===== src/rtl/register_write_module_pkg.sv =====
// Shared opcode constants and FSM state encoding for the register/sprite-memory
// write engine. The host-side driver and the print datapath import these too.
package register_write_module_pkg;

  localparam logic [3:0] OP_WBR = 4'b0000;  // register-bank write
  localparam logic [3:0] OP_WSM = 4'b0001;  // sprite-memory write

  typedef enum logic [2:0] {
    IDLE        = 3'd0,
    DECODE      = 3'd1,
    WAIT_SCREEN = 3'd2,
    WRITE_REG   = 3'd3,
    WRITE_MEM   = 3'd4,
    DONE        = 3'd5
  } state_e;

endpackage


===== src/rtl/register_write_module.sv =====
// Instruction-driven write engine: accepts one instruction at a time, then
// issues a single write to either the register bank or the sprite memory.
//
//  state       | meaning
//  ------------+-----------------------------------------------------------
//  IDLE        | instr_ready high, waiting for instr_valid
//  DECODE      | operands latched, choose the write path
//  WAIT_SCREEN | register write held off while the display reads the bank
//  WRITE_REG   | reg_wr_en high for this cycle
//  WRITE_MEM   | mem_wr_en high for this cycle
//  DONE        | done pulse, return to IDLE
module register_write_module
  import register_write_module_pkg::*;
#(
  parameter int size_address = 14,
  parameter int size_reg     = 5,
  parameter int size_color   = 9
) (
  input  logic                    clk,
  input  logic                    reset,
  input  logic                    instr_valid,
  input  logic [3:0]              opcode,
  input  logic [31:0]             dataA,
  input  logic [31:0]             dataB,
  input  logic                    printtingScreen,
  output logic                    instr_ready,
  output logic                    reg_wr_en,
  output logic [size_reg-1:0]     reg_address,
  output logic [31:0]             reg_data,
  output logic                    mem_wr_en,
  output logic [size_address-1:0] mem_address,
  output logic [size_color-1:0]   mem_data,
  output logic                    done,
  output logic                    illegal_op
);

  state_e                  state_q, state_d;
  logic [3:0]              op_q, op_d;
  logic [31:0]             a_q, a_d;
  logic [31:0]             b_q, b_d;
  logic                    reg_wr_en_q, reg_wr_en_d;
  logic [size_reg-1:0]     reg_address_q, reg_address_d;
  logic [31:0]             reg_data_q, reg_data_d;
  logic                    mem_wr_en_q, mem_wr_en_d;
  logic [size_address-1:0] mem_address_q, mem_address_d;
  logic [size_color-1:0]   mem_data_q, mem_data_d;
  logic                    done_q, done_d;
  logic                    illegal_op_q, illegal_op_d;

  // Next-state, operand latch and output register loads. Strobes and done are
  // loaded one cycle ahead so they are high exactly while in the target state.
  always_comb begin
    state_d       = state_q;
    op_d          = op_q;
    a_d           = a_q;
    b_d           = b_q;
    reg_wr_en_d   = 1'b0;
    reg_address_d = reg_address_q;
    reg_data_d    = reg_data_q;
    mem_wr_en_d   = 1'b0;
    mem_address_d = mem_address_q;
    mem_data_d    = mem_data_q;
    done_d        = 1'b0;
    illegal_op_d  = illegal_op_q;

    unique case (state_q)
      IDLE: begin
        if (instr_valid) begin
          op_d    = opcode;
          a_d     = dataA;
          b_d     = dataB;
          state_d = DECODE;
        end
      end
      DECODE: begin
        if (op_q == OP_WBR) begin
          if (printtingScreen) begin
            state_d = WAIT_SCREEN;
          end else begin
            reg_wr_en_d   = 1'b1;
            reg_address_d = a_q[size_reg-1:0];
            reg_data_d    = b_q;
            state_d       = WRITE_REG;
          end
        end else if (op_q == OP_WSM) begin
          // Sprite memory is dual-port, so no need to wait for the display.
          mem_wr_en_d   = 1'b1;
          mem_address_d = a_q[size_address-1:0];
          mem_data_d    = b_q[size_color-1:0];
          state_d       = WRITE_MEM;
        end else begin
          illegal_op_d = 1'b1;
          done_d       = 1'b1;
          state_d      = DONE;
        end
      end
      WAIT_SCREEN: begin
        if (!printtingScreen) begin
          reg_wr_en_d   = 1'b1;
          reg_address_d = a_q[size_reg-1:0];
          reg_data_d    = b_q;
          state_d       = WRITE_REG;
        end
      end
      WRITE_REG, WRITE_MEM: begin
        done_d  = 1'b1;
        state_d = DONE;
      end
      DONE: begin
        state_d = IDLE;
      end
      default: begin
        state_d = IDLE;
      end
    endcase
  end

  // State and output registers; reset abandons any in-flight instruction.
  always_ff @(posedge clk or negedge reset) begin
    if (!reset) begin
      state_q       <= IDLE;
      op_q          <= '0;
      a_q           <= '0;
      b_q           <= '0;
      reg_wr_en_q   <= 1'b0;
      reg_address_q <= '0;
      reg_data_q    <= '0;
      mem_wr_en_q   <= 1'b0;
      mem_address_q <= '0;
      mem_data_q    <= '0;
      done_q        <= 1'b0;
      illegal_op_q  <= 1'b0;
    end else begin
      state_q       <= state_d;
      op_q          <= op_d;
      a_q           <= a_d;
      b_q           <= b_d;
      reg_wr_en_q   <= reg_wr_en_d;
      reg_address_q <= reg_address_d;
      reg_data_q    <= reg_data_d;
      mem_wr_en_q   <= mem_wr_en_d;
      mem_address_q <= mem_address_d;
      mem_data_q    <= mem_data_d;
      done_q        <= done_d;
      illegal_op_q  <= illegal_op_d;
    end
  end

  assign instr_ready = (state_q == IDLE);
  assign reg_wr_en   = reg_wr_en_q;
  assign reg_address = reg_address_q;
  assign reg_data    = reg_data_q;
  assign mem_wr_en   = mem_wr_en_q;
  assign mem_address = mem_address_q;
  assign mem_data    = mem_data_q;
  assign done        = done_q;
  assign illegal_op  = illegal_op_q;

endmodule


===== config.mk =====
export PLATFORM = ihp-sg13g2
export DESIGN_NAME = register_write_module
export DESIGN_NICKNAME = d
export VERILOG_FILES = /design/src/rtl/register_write_module_pkg.sv /design/src/rtl/register_write_module.sv
export SDC_FILE = /design/constraint.sdc
export NUM_CORES = 1
export LEC_CHECK = 0
export BUFFER_PORTS_ARGS = -buffer_cell sg13g2_buf_4
export CAP_MARGIN = 20
export CORE_MARGIN = 20
export CORE_UTILIZATION = 47
export CTS_CLUSTER_SIZE = 5
export DETAILED_ROUTE_END_ITERATION = 8
export GPL_TIMING_DRIVEN = 0
export PLACE_DENSITY = 0.79
export SLEW_MARGIN = 20
export SYNTH_ARGS = -nofsm -noshare
export SYNTH_HDL_FRONTEND = slang
export SYNTH_SLANG_ARGS = --single-unit

===== constraint.sdc =====
create_clock -name clk -period 0.94 [get_ports clk]
set_input_delay 0.282 -clock clk [delete_from_list [all_inputs] [get_ports clk]]
set_output_delay 0.282 -clock clk [all_outputs]
set_load 0.05 [all_outputs]

==> results of run 1 <==
layer usage:
metal / vias to the layer above / global-route usage / part of all wire
Metal5: - / 0 / 0.00021
Metal4: 2 / 0 / 0.0070
Metal3: 31 / 0.125 / 0.40
Metal2: 1497 / 0.225 / 0.59
Metal1: 1675 / - / -
cells by family (layout without fill, tap and decap cells):
family,Yosys count,count (layout),share of synthesized area
compound gates,5,5,0.00633
buf+inv,16,327,0.0369
flops,117,117,0.690
mux,110,110,0.241
simple gates,22,22,0.0258
cell usage after synthesis (all sizes together):
| cell | count | area share |
|---|---|---|
| nand2 | 2 | 0.0017 |
| and2 | 2 | 0.0026 |
| a21oi | 2 | 0.0028 |
| nand2b | 1 | 0.0011 |
| inv | 3 | 0.0020 |
| and3 | 1 | 0.0015 |
| nor4 | 1 | 0.0013 |
| dfrbpq | 117 | 0.69 |
| nor2 | 8 | 0.0074 |
| or2 | 2 | 0.0022 |
| mux2 | 110 | 0.24 |
| o21ai | 2 | 0.0022 |
| buf | 13 | 0.035 |
| a22oi | 1 | 0.0013 |
| and4 | 1 | 0.0017 |
| nor3 | 4 | 0.0061 |
worst paths after layout:
check / start / end / slack [ns]
setup / recovery: state_q[0] / reg_address[0] / -0.25
hold / removal: opcode[3] / op_q[3] / 0.05
min in group asynchronous: reset / reg_address[4] / 0.20
setup reg to reg: state_q[0] / reg_address[0] / -0.25
max in group asynchronous: reset / b_q[12] / 0.12
hold reg to reg: state_q[2] / state_q[1] / 0.30
registers in the layout (all words and copies together), names as in the netlist:
register     count
done             1
state_q          3
mem_wr_en        1
a_q             14
reg_wr_en        1
op_q             4
mem_address     14
reg_data        32
illegal_op       1
mem_data         9
reg_address      5
b_q             32
what timing repair did:
action / CTS / global route
setup buffers: 76 / 39
resized for setup: 213 / 47
setup endpoints to repair: 176 / 181
pin swaps: 7 / 5
layout make-up:
type                            instances  area (sq um)
Clock inverter                         11          59.9
Clock buffer                           49           856
Multi-Input combinational cell        137          2290
Sequential cell                       117          5860
Inverter                                3          23.6
Timing Repair Buffer                  258          4290
Fill cell                             547          3420
Buffer                                  6           229
stage by stage:
| step | power [mW] | cells | util |
|---|---|---|---|
| after floorplan | 15.0 | 270 | - |
| after global placement | 17.3 | 388 | 0.589 |
| after detailed placement | 17.5 | 420 | 0.602 |
| after CTS | 24.4 | 554 | 0.772 |
| after global routing | 25.9 | 581 | 0.799 |
| final | 24.9 | 581 | 0.799 |
power breakdown:
group,total [mW],switching [mW],internal [mW]
combinational,9.35,3.89,5.46
sequential,11.5,1.14,10.3
clock,4.13,1.57,2.56
total,24.9,6.60,18.3
==> out/metrics.yaml, run 1 <==
ys_ff_latch: 117
die_h_um: 173
die_w_um: 173
tightest_slew_ns: 0.249
syn_to_final_growth_pct: 63.7
wl_metal2_mm: 11.3
vias: 3205
rows: 34
whs_ns: 0.0486
dieArea_sq_um: 29900
violations: "max-fanout violations, negative setup slack"
dp_hpwl_mm: 11.7
power_density_nw_per_um2: 1830
path_buf_inv: 6
fin_area_sq_um: 13600
drv_cap: 0
antenna_found_initial: 0
io_pins: 137
synth_cell_type_count: 23
wirelength_mm: 19.0
initial_core_util: 0.488
post-route-period-util: 1.26
worst_path_max_delay_cell: "dfrbpq_2"
core-area_sq_um: 17000
track_usage: 0.0845
fin_ws_ns: -0.247
cp.depth: 9
dr.pass1.iters: 4
wl_metal3_mm: 7.60
syn_area_sq_um: 8310
hold_violations: 0
cts-root-buf: "buf_4"
maxSlewHeadroom: 0.901
arrival_ns: 1.48
pre_cts_ws_ns: -0.866
wl_metal4_um: 133
synth_nets: 342
drt_iter0_drc: 117
ir_worst_vdd_mv: 15.6
drive_gt1_frac: 0.513
required_ns: 1.23
setup_viol: 177
power.leakage_nw: 395
syn_inst: 270
layout.nets: 644
cp_max_fo: 8
slew_viol_final: 0
min_delay_path_depth: 2
grt.overflow.total: 0
critical-path-top-delay-family: "buffers and inverters"
cts_tree: "done"
crit_type: "flop to flop"
fin_crit_ns: 1.19
synth_warnings: 1
path_clk_slew_ns: 0.04
cts_sinks: 117
critPathLaunchType: "flop"
seq_area_frac_synth: 0.690
grt_pass1_vias: 3612
drc: 0
layout_common_cells: "mux2_1 (106), buf_8 (102), buf_1 (99)"
antenna_cells: 0
r2r_cells: 9
htree_levels: 5
dpl_cell_area_sq_um: 10300
crit_chain: "buf_8, buf_8, nor4_2, a21oi_2, buf_8, buf_16, buf_16, buf_16, mux2_1"
hp-class: "input port to flop"
place.gp.congestion: 0.539
wl_per_cell_um: 32.7
slowest_delay_ns: 0.20
ant_nets: 0
endpoint_kind: "flop"
drv_fanout: 1
max_clock_freq_mhz: 843
skew_ns: 0.0127
portBuffers: 118
grt_pass1_wl_mm: 28.1
rsz0062_at_grt: "true"
ctsHoldBuffers: 0
insertion_delay_ns: 0.43
cts_buffers: 49
outcome: "finished, violations left"
grt_max_degree: 17
fin_setup_tns_ns: -22.59
vias_per_cell: 5.52
synth_area_per_cell_sq_um: 30.8
n_tap_cell: 0
final_common_cell: "mux2_1"
cts_max_path_buffers: 3
(Power assumes the default switching activity.)
==> run 2: changes to the inputs <==
- CORE_UTILIZATION: 47 -> 52
- PLACE_DENSITY: 0.79 -> 0.82
- clock period: 0.94 -> 1.3 ns (I/O delays scaled with it)
==> run 2 against run 1 <==
The run ends with max-fanout violations unresolved. Count of clock-buffer cells in the layout stayed put. Via count is 11% lower. Sequential share of layout area up 7.3 points. Largest cell class unchanged. Design area is 16% lower. Highest routed layer is now Metal4. Critical endpoint is now instr_ready. Register-to-register slack better by 0.29 ns.
==> out/metrics.yaml, run 2 (synthesis gave the netlist of run 1 again) <==
outcome: "finished, violations left"
violations: "max-fanout violations"
vias: 2858
dr.pass1.iters: 4
insertion_delay_ns: 0.42
cts_tree: "done"
skew_ns: 0.00667
rsz0062_at_grt: "true"
combPwrFrac: 0.306
initial_core_util: 0.544
n_tap_cell: 0
drc: 0
intPower_mw: 11.4
crit_type: "flop to output pin"
grt_pass1_wl_mm: 24.6
htree_levels: 5
drv_cap: 0
cp_max_fo: 4
maxSlewHeadroom: 0.899
io_pins: 137
total_power_mw: 15.7
wl_per_cell_um: 32.5
grt_max_degree: 17
r2r_cells: 10
hold_violations: 0
r2r_end: "reg_data[20]"
drt_iter0_drc: 123
power_density_nw_per_um2: 1380
dp_hpwl_mm: 12.1
multiInputGateArea_sq_um: 2280
slew_viol_final: 0
cts_max_path_buffers: 3
p_switching_mw: 4.23
hold_end: "b_q[17]"
hp-start: "dataB[17]"
fin_crit_ns: 1.28
die_w_um: 166
fin_setup_tns_ns: 0
cts_buffers: 49
reg2reg_setup_slack_ns: 0.04
whs_ns: 0.152
wirelength_mm: 16.2
required_ns: 0.91
switching_share: 0.270
endpoint_kind: "output pin"
critPathLaunchType: "flop"
r2r-start: "state_q[0]"
grt_pass1_vias: 3262
fin_area_sq_um: 11400
vias_per_cell: 5.72
final_common_cell: "buf_4"
tightest_slew_ns: 0.254
drv_fanout: 1
ir_worst_vdd_mv: 11.9
layout_common_cells: "buf_4 (157), dfrbpq_1 (114), mux2_1 (106)"
layout.nets: 563
die_h_um: 166
placed_cells: 420
dpl_cell_area_sq_um: 10300
fin_cells: 500
arrival_ns: 0.89
ant_nets: 0
rows: 32
place.gp.congestion: 0.555
seqPwrFrac: 0.507
antenna_found_initial: 0
hp-class: "input port to flop"
pre_cts_ws_ns: -0.468
syn_to_final_growth_pct: 37.1
regArea_sq_um: 5740
utilization: 0.746
path_clk_slew_ns: 0.04
fin_ws_ns: 0.0238
core-area_sq_um: 15300
power.leakage_nw: 358
drive_gt1_frac: 0.402
cts-root-buf: "buf_4"
portBuffers: 118
clkPwrFrac: 0.187
min_delay_path_depth: 2
setup_viol: 0
grt.overflow.total: 0
track_usage: 0.0804
fillers: 578
dieArea_sq_um: 27700
post-route-period-util: 0.982
cts_sinks: 117
max_clock_freq_mhz: 784
antenna_cells: 0
==> run 2: cell count changes in the layout (fill, tap and decap cells not counted), sizes merged <==
| cell | change |
|---|---|
| buf | -81 |
==> run 2: layer usage <==
| layer | routed length (um) | track usage | share of wire | up-vias |
|---|---|---|---|---|
| Metal1 | - | - | - | 1508 |
| Metal2 | 9410 | 0.213 | 0.58 | 1321 |
| Metal3 | 6650 | 0.119 | 0.41 | 29 |
| Metal4 | 172 | 0 | 0.011 | 0 |
| Metal5 | 0 | 0 | 0 | - |
==> run 2: worst max path at each step <==
stage	from	endpoint	slack [ns]
6_report	state_q[2]	instr_ready	0.02
3_5_place_dp	state_q[0]	reg_data[20]	-0.47
2_1_floorplan	state_q[0]	op_q[0]	0.14
5_1_grt	state_q[0]	instr_ready	-0.05
3_3_place_gp	reset	b_q[15]	-0.06
4_1_cts	state_q[0]	instr_ready	-0.05
==> run 2: final cells by class <==
class / instances / share of cell area
timing repair buffer: 171 / 0.191
inverter: 3 / 0.00143
sequential: 117 / 0.504
multi-input combinational: 137 / 0.200
clock buffer: 49 / 0.0752
clock inverter: 11 / 0.00525
buffer: 12 / 0.0234
==> run 2: repair_timing <==
item	in CTS	in global routing
endpoints found under the setup margin	90	68
gates resized for setup	19	5
hold buffers	0	0
pin swaps	1	3
setup buffers	6	16
gates cloned	0	0
==> run 2: worst max-delay path, cell delays in order (launching register included) <==
cell      delay, ns
dfrbpq_2       0.20
nor3_2         0.14
buf_8          0.12
==> run 2: power by group through the flow <==
stage / combinational (mW) / sequential, mW / clock [mW]
3_5_place_dp: 4.70 / 8.00 / 0
3_3_place_gp: 4.55 / 7.92 / 0
6_report: 4.80 / 7.94 / 2.94
4_1_cts: 4.82 / 7.98 / 2.96
2_1_floorplan: 1.58 / 9.27 / 0
5_1_grt: 5.06 / 8.10 / 3.14
==> run 3: changes to the inputs <==
- CELL_PAD_IN_SITES_DETAIL_PLACEMENT: unset -> 0
- CELL_PAD_IN_SITES_GLOBAL_PLACEMENT: unset -> 1
- CORE_UTILIZATION: 52 -> 44
- PLACE_DENSITY: 0.82 -> 0.79
- clock period: 1.3 -> 1.2 ns (I/O delays scaled with it)
==> run 3 against run 2 <==
The flow finishes with violations (max-fanout violations, negative setup slack). Clock power increased by 8.5%. Design area increased by 1.6%. Count of clock-buffer cells in the layout unchanged. Wire length decreased by 1.8%. Sequential share of layout area decreased by 0.77 points. Power increased by 8.4%. Hold slack got worse by 0.028 ns. Sequential cell count unchanged. Non-clock buffer count increased by 3. Largest power group unchanged. Critical path depth unchanged. Combinational power increased by 8.8%. Final cell count increased by 0.60%.
==> out/metrics.yaml, run 3 (synthesis gave the netlist of run 1 again) <==
outcome: "finished, violations left"
violations: "max-fanout violations, negative setup slack"
drv_fanout: 1
worst_path_max_delay_cell: "dfrbpq_2"
combPwrFrac: 0.307
drc: 0
required_ns: 0.84
p_switching_mw: 4.53
fillers: 813
htree_levels: 5
wl_metal2_mm: 8.83
vias_per_cell: 5.56
layout_common_cells: "buf_4 (156), dfrbpq_1 (112), mux2_1 (106)"
io_pins: 137
path_clk_slew_ns: 0.04
final_common_cell: "buf_4"
cts_tree: "done"
ctsHoldBuffers: 0
layout.nets: 566
dp_hpwl_mm: 11.5
ir_worst_vdd_mv: 11.5
place.gp.congestion: 0.526
endpoint_kind: "output pin"
placed_cells: 419
wl_metal3_mm: 7.05
tightest_slew_ns: 0.235
seqPwrFrac: 0.505
post-route-period-util: 1.04
dieArea_sq_um: 31500
vias: 2796
rows: 35
drive_gt1_frac: 0.417
cts_max_path_buffers: 3
power_density_nw_per_um2: 1470
dr.pass1.iters: 4
drt_iter0_drc: 75
cp_max_fo: 4
rsz0062_at_grt: "true"
setup_viol: 1
slowest_delay_ns: 0.20
clkPwrFrac: 0.188
fin_area_sq_um: 11600
grt_max_degree: 17
portBuffers: 118
slew_viol_final: 0
cts_sinks: 117
switching_share: 0.266
critPathLaunchType: "flop"
drv_cap: 0
wirelength_mm: 15.9
grt_pass1_vias: 3199
wl_per_cell_um: 31.7
grt.overflow.total: 0
hp-class: "input port to flop"
utilization: 0.640
antenna_found_initial: 0
track_usage: 0.0695
initial_core_util: 0.459
skew_ns: 0.00932
die_w_um: 177
arrival_ns: 0.89
crit_chain: "nor3_2, buf_8"
wl_metal4_um: 59
n_tap_cell: 0
die_h_um: 177
hold_violations: 0
pre_cts_ws_ns: -0.579
insertion_delay_ns: 0.43
ant_nets: 0
intPower_mw: 12.5
antenna_cells: 0
fin_cells: 503
syn_to_final_growth_pct: 39.4
total_power_mw: 17.0
fin_crit_ns: 1.25
maxSlewHeadroom: 0.906
whs_ns: 0.124
fin_setup_tns_ns: -0.0474
maxUsedRoutingLayer: "Metal4"
cts-root-buf: "buf_4"
core-area_sq_um: 18100
crit_type: "flop to output pin"
cts_buffers: 49
grt_pass1_wl_mm: 23.8
fin_ws_ns: -0.0474
dpl_cell_area_sq_um: 10200
power.leakage_nw: 523
max_clock_freq_mhz: 802
-- run 3: power groups by stage --
| stage | logic [mW] | registers, mW | clock network, mW |
|---|---|---|---|
| after CTS | 5.18 | 8.62 | 3.24 |
| after global placement | 4.97 | 8.58 | 0 |
| after global routing | 5.51 | 8.76 | 3.44 |
| final | 5.22 | 8.59 | 3.19 |
| after floorplan | 1.71 | 10.0 | 0 |
| after detailed placement | 5.06 | 8.65 | 0 |
-- run 3: final timing paths --
kind | cells past startpoint | slack, ns | from | to
worst max-delay path | 2 | -0.05 | state_q[2] | instr_ready
worst min-delay path | 2 | 0.12 | dataA[0] | a_q[0]
worst max register to register | 9 | 0.03 | op_q[2] | reg_data[22]
worst min register to register | 1 | 0.31 | b_q[17] | reg_data[17]
max in group asynchronous | 4 | 0.35 | reset | a_q[3]
min in group asynchronous | 2 | 0.29 | reset | reg_data[8]
-- run 3: critical path: cells and delay by family, from the launching register on --
kind	cells	cell delay (ns)
buf+inv	1	0.12
flops	1	0.20
simple gates	1	0.14
-- run 3: cell type report --
cell class                      count  area, sq um  area share
Inverter                            3         16.3     0.00141
Multi-Input combinational cell    137         2280       0.197
Timing Repair Buffer              174         2310       0.200
Sequential cell                   117         5740       0.496
Buffer                             12          310      0.0268
Clock buffer                       49          856      0.0740
Clock inverter                     11         59.9     0.00517
-- run 3: what timing repair did --
action,4_1_cts,5_1_grt
gates cloned,0,0
setup buffers,8,18
endpoints found under the setup margin,91,75
endpoints found under the hold margin,0,0
resized for setup,29,13
pin swaps,5,7
-- run 3: per-layer routing --
metal | track usage | up-vias
Metal1 | - | 1516
Metal2 | 0.175 | 1263
Metal3 | 0.110 | 17
Metal4 | 0 | 0
Metal5 | 0 | -
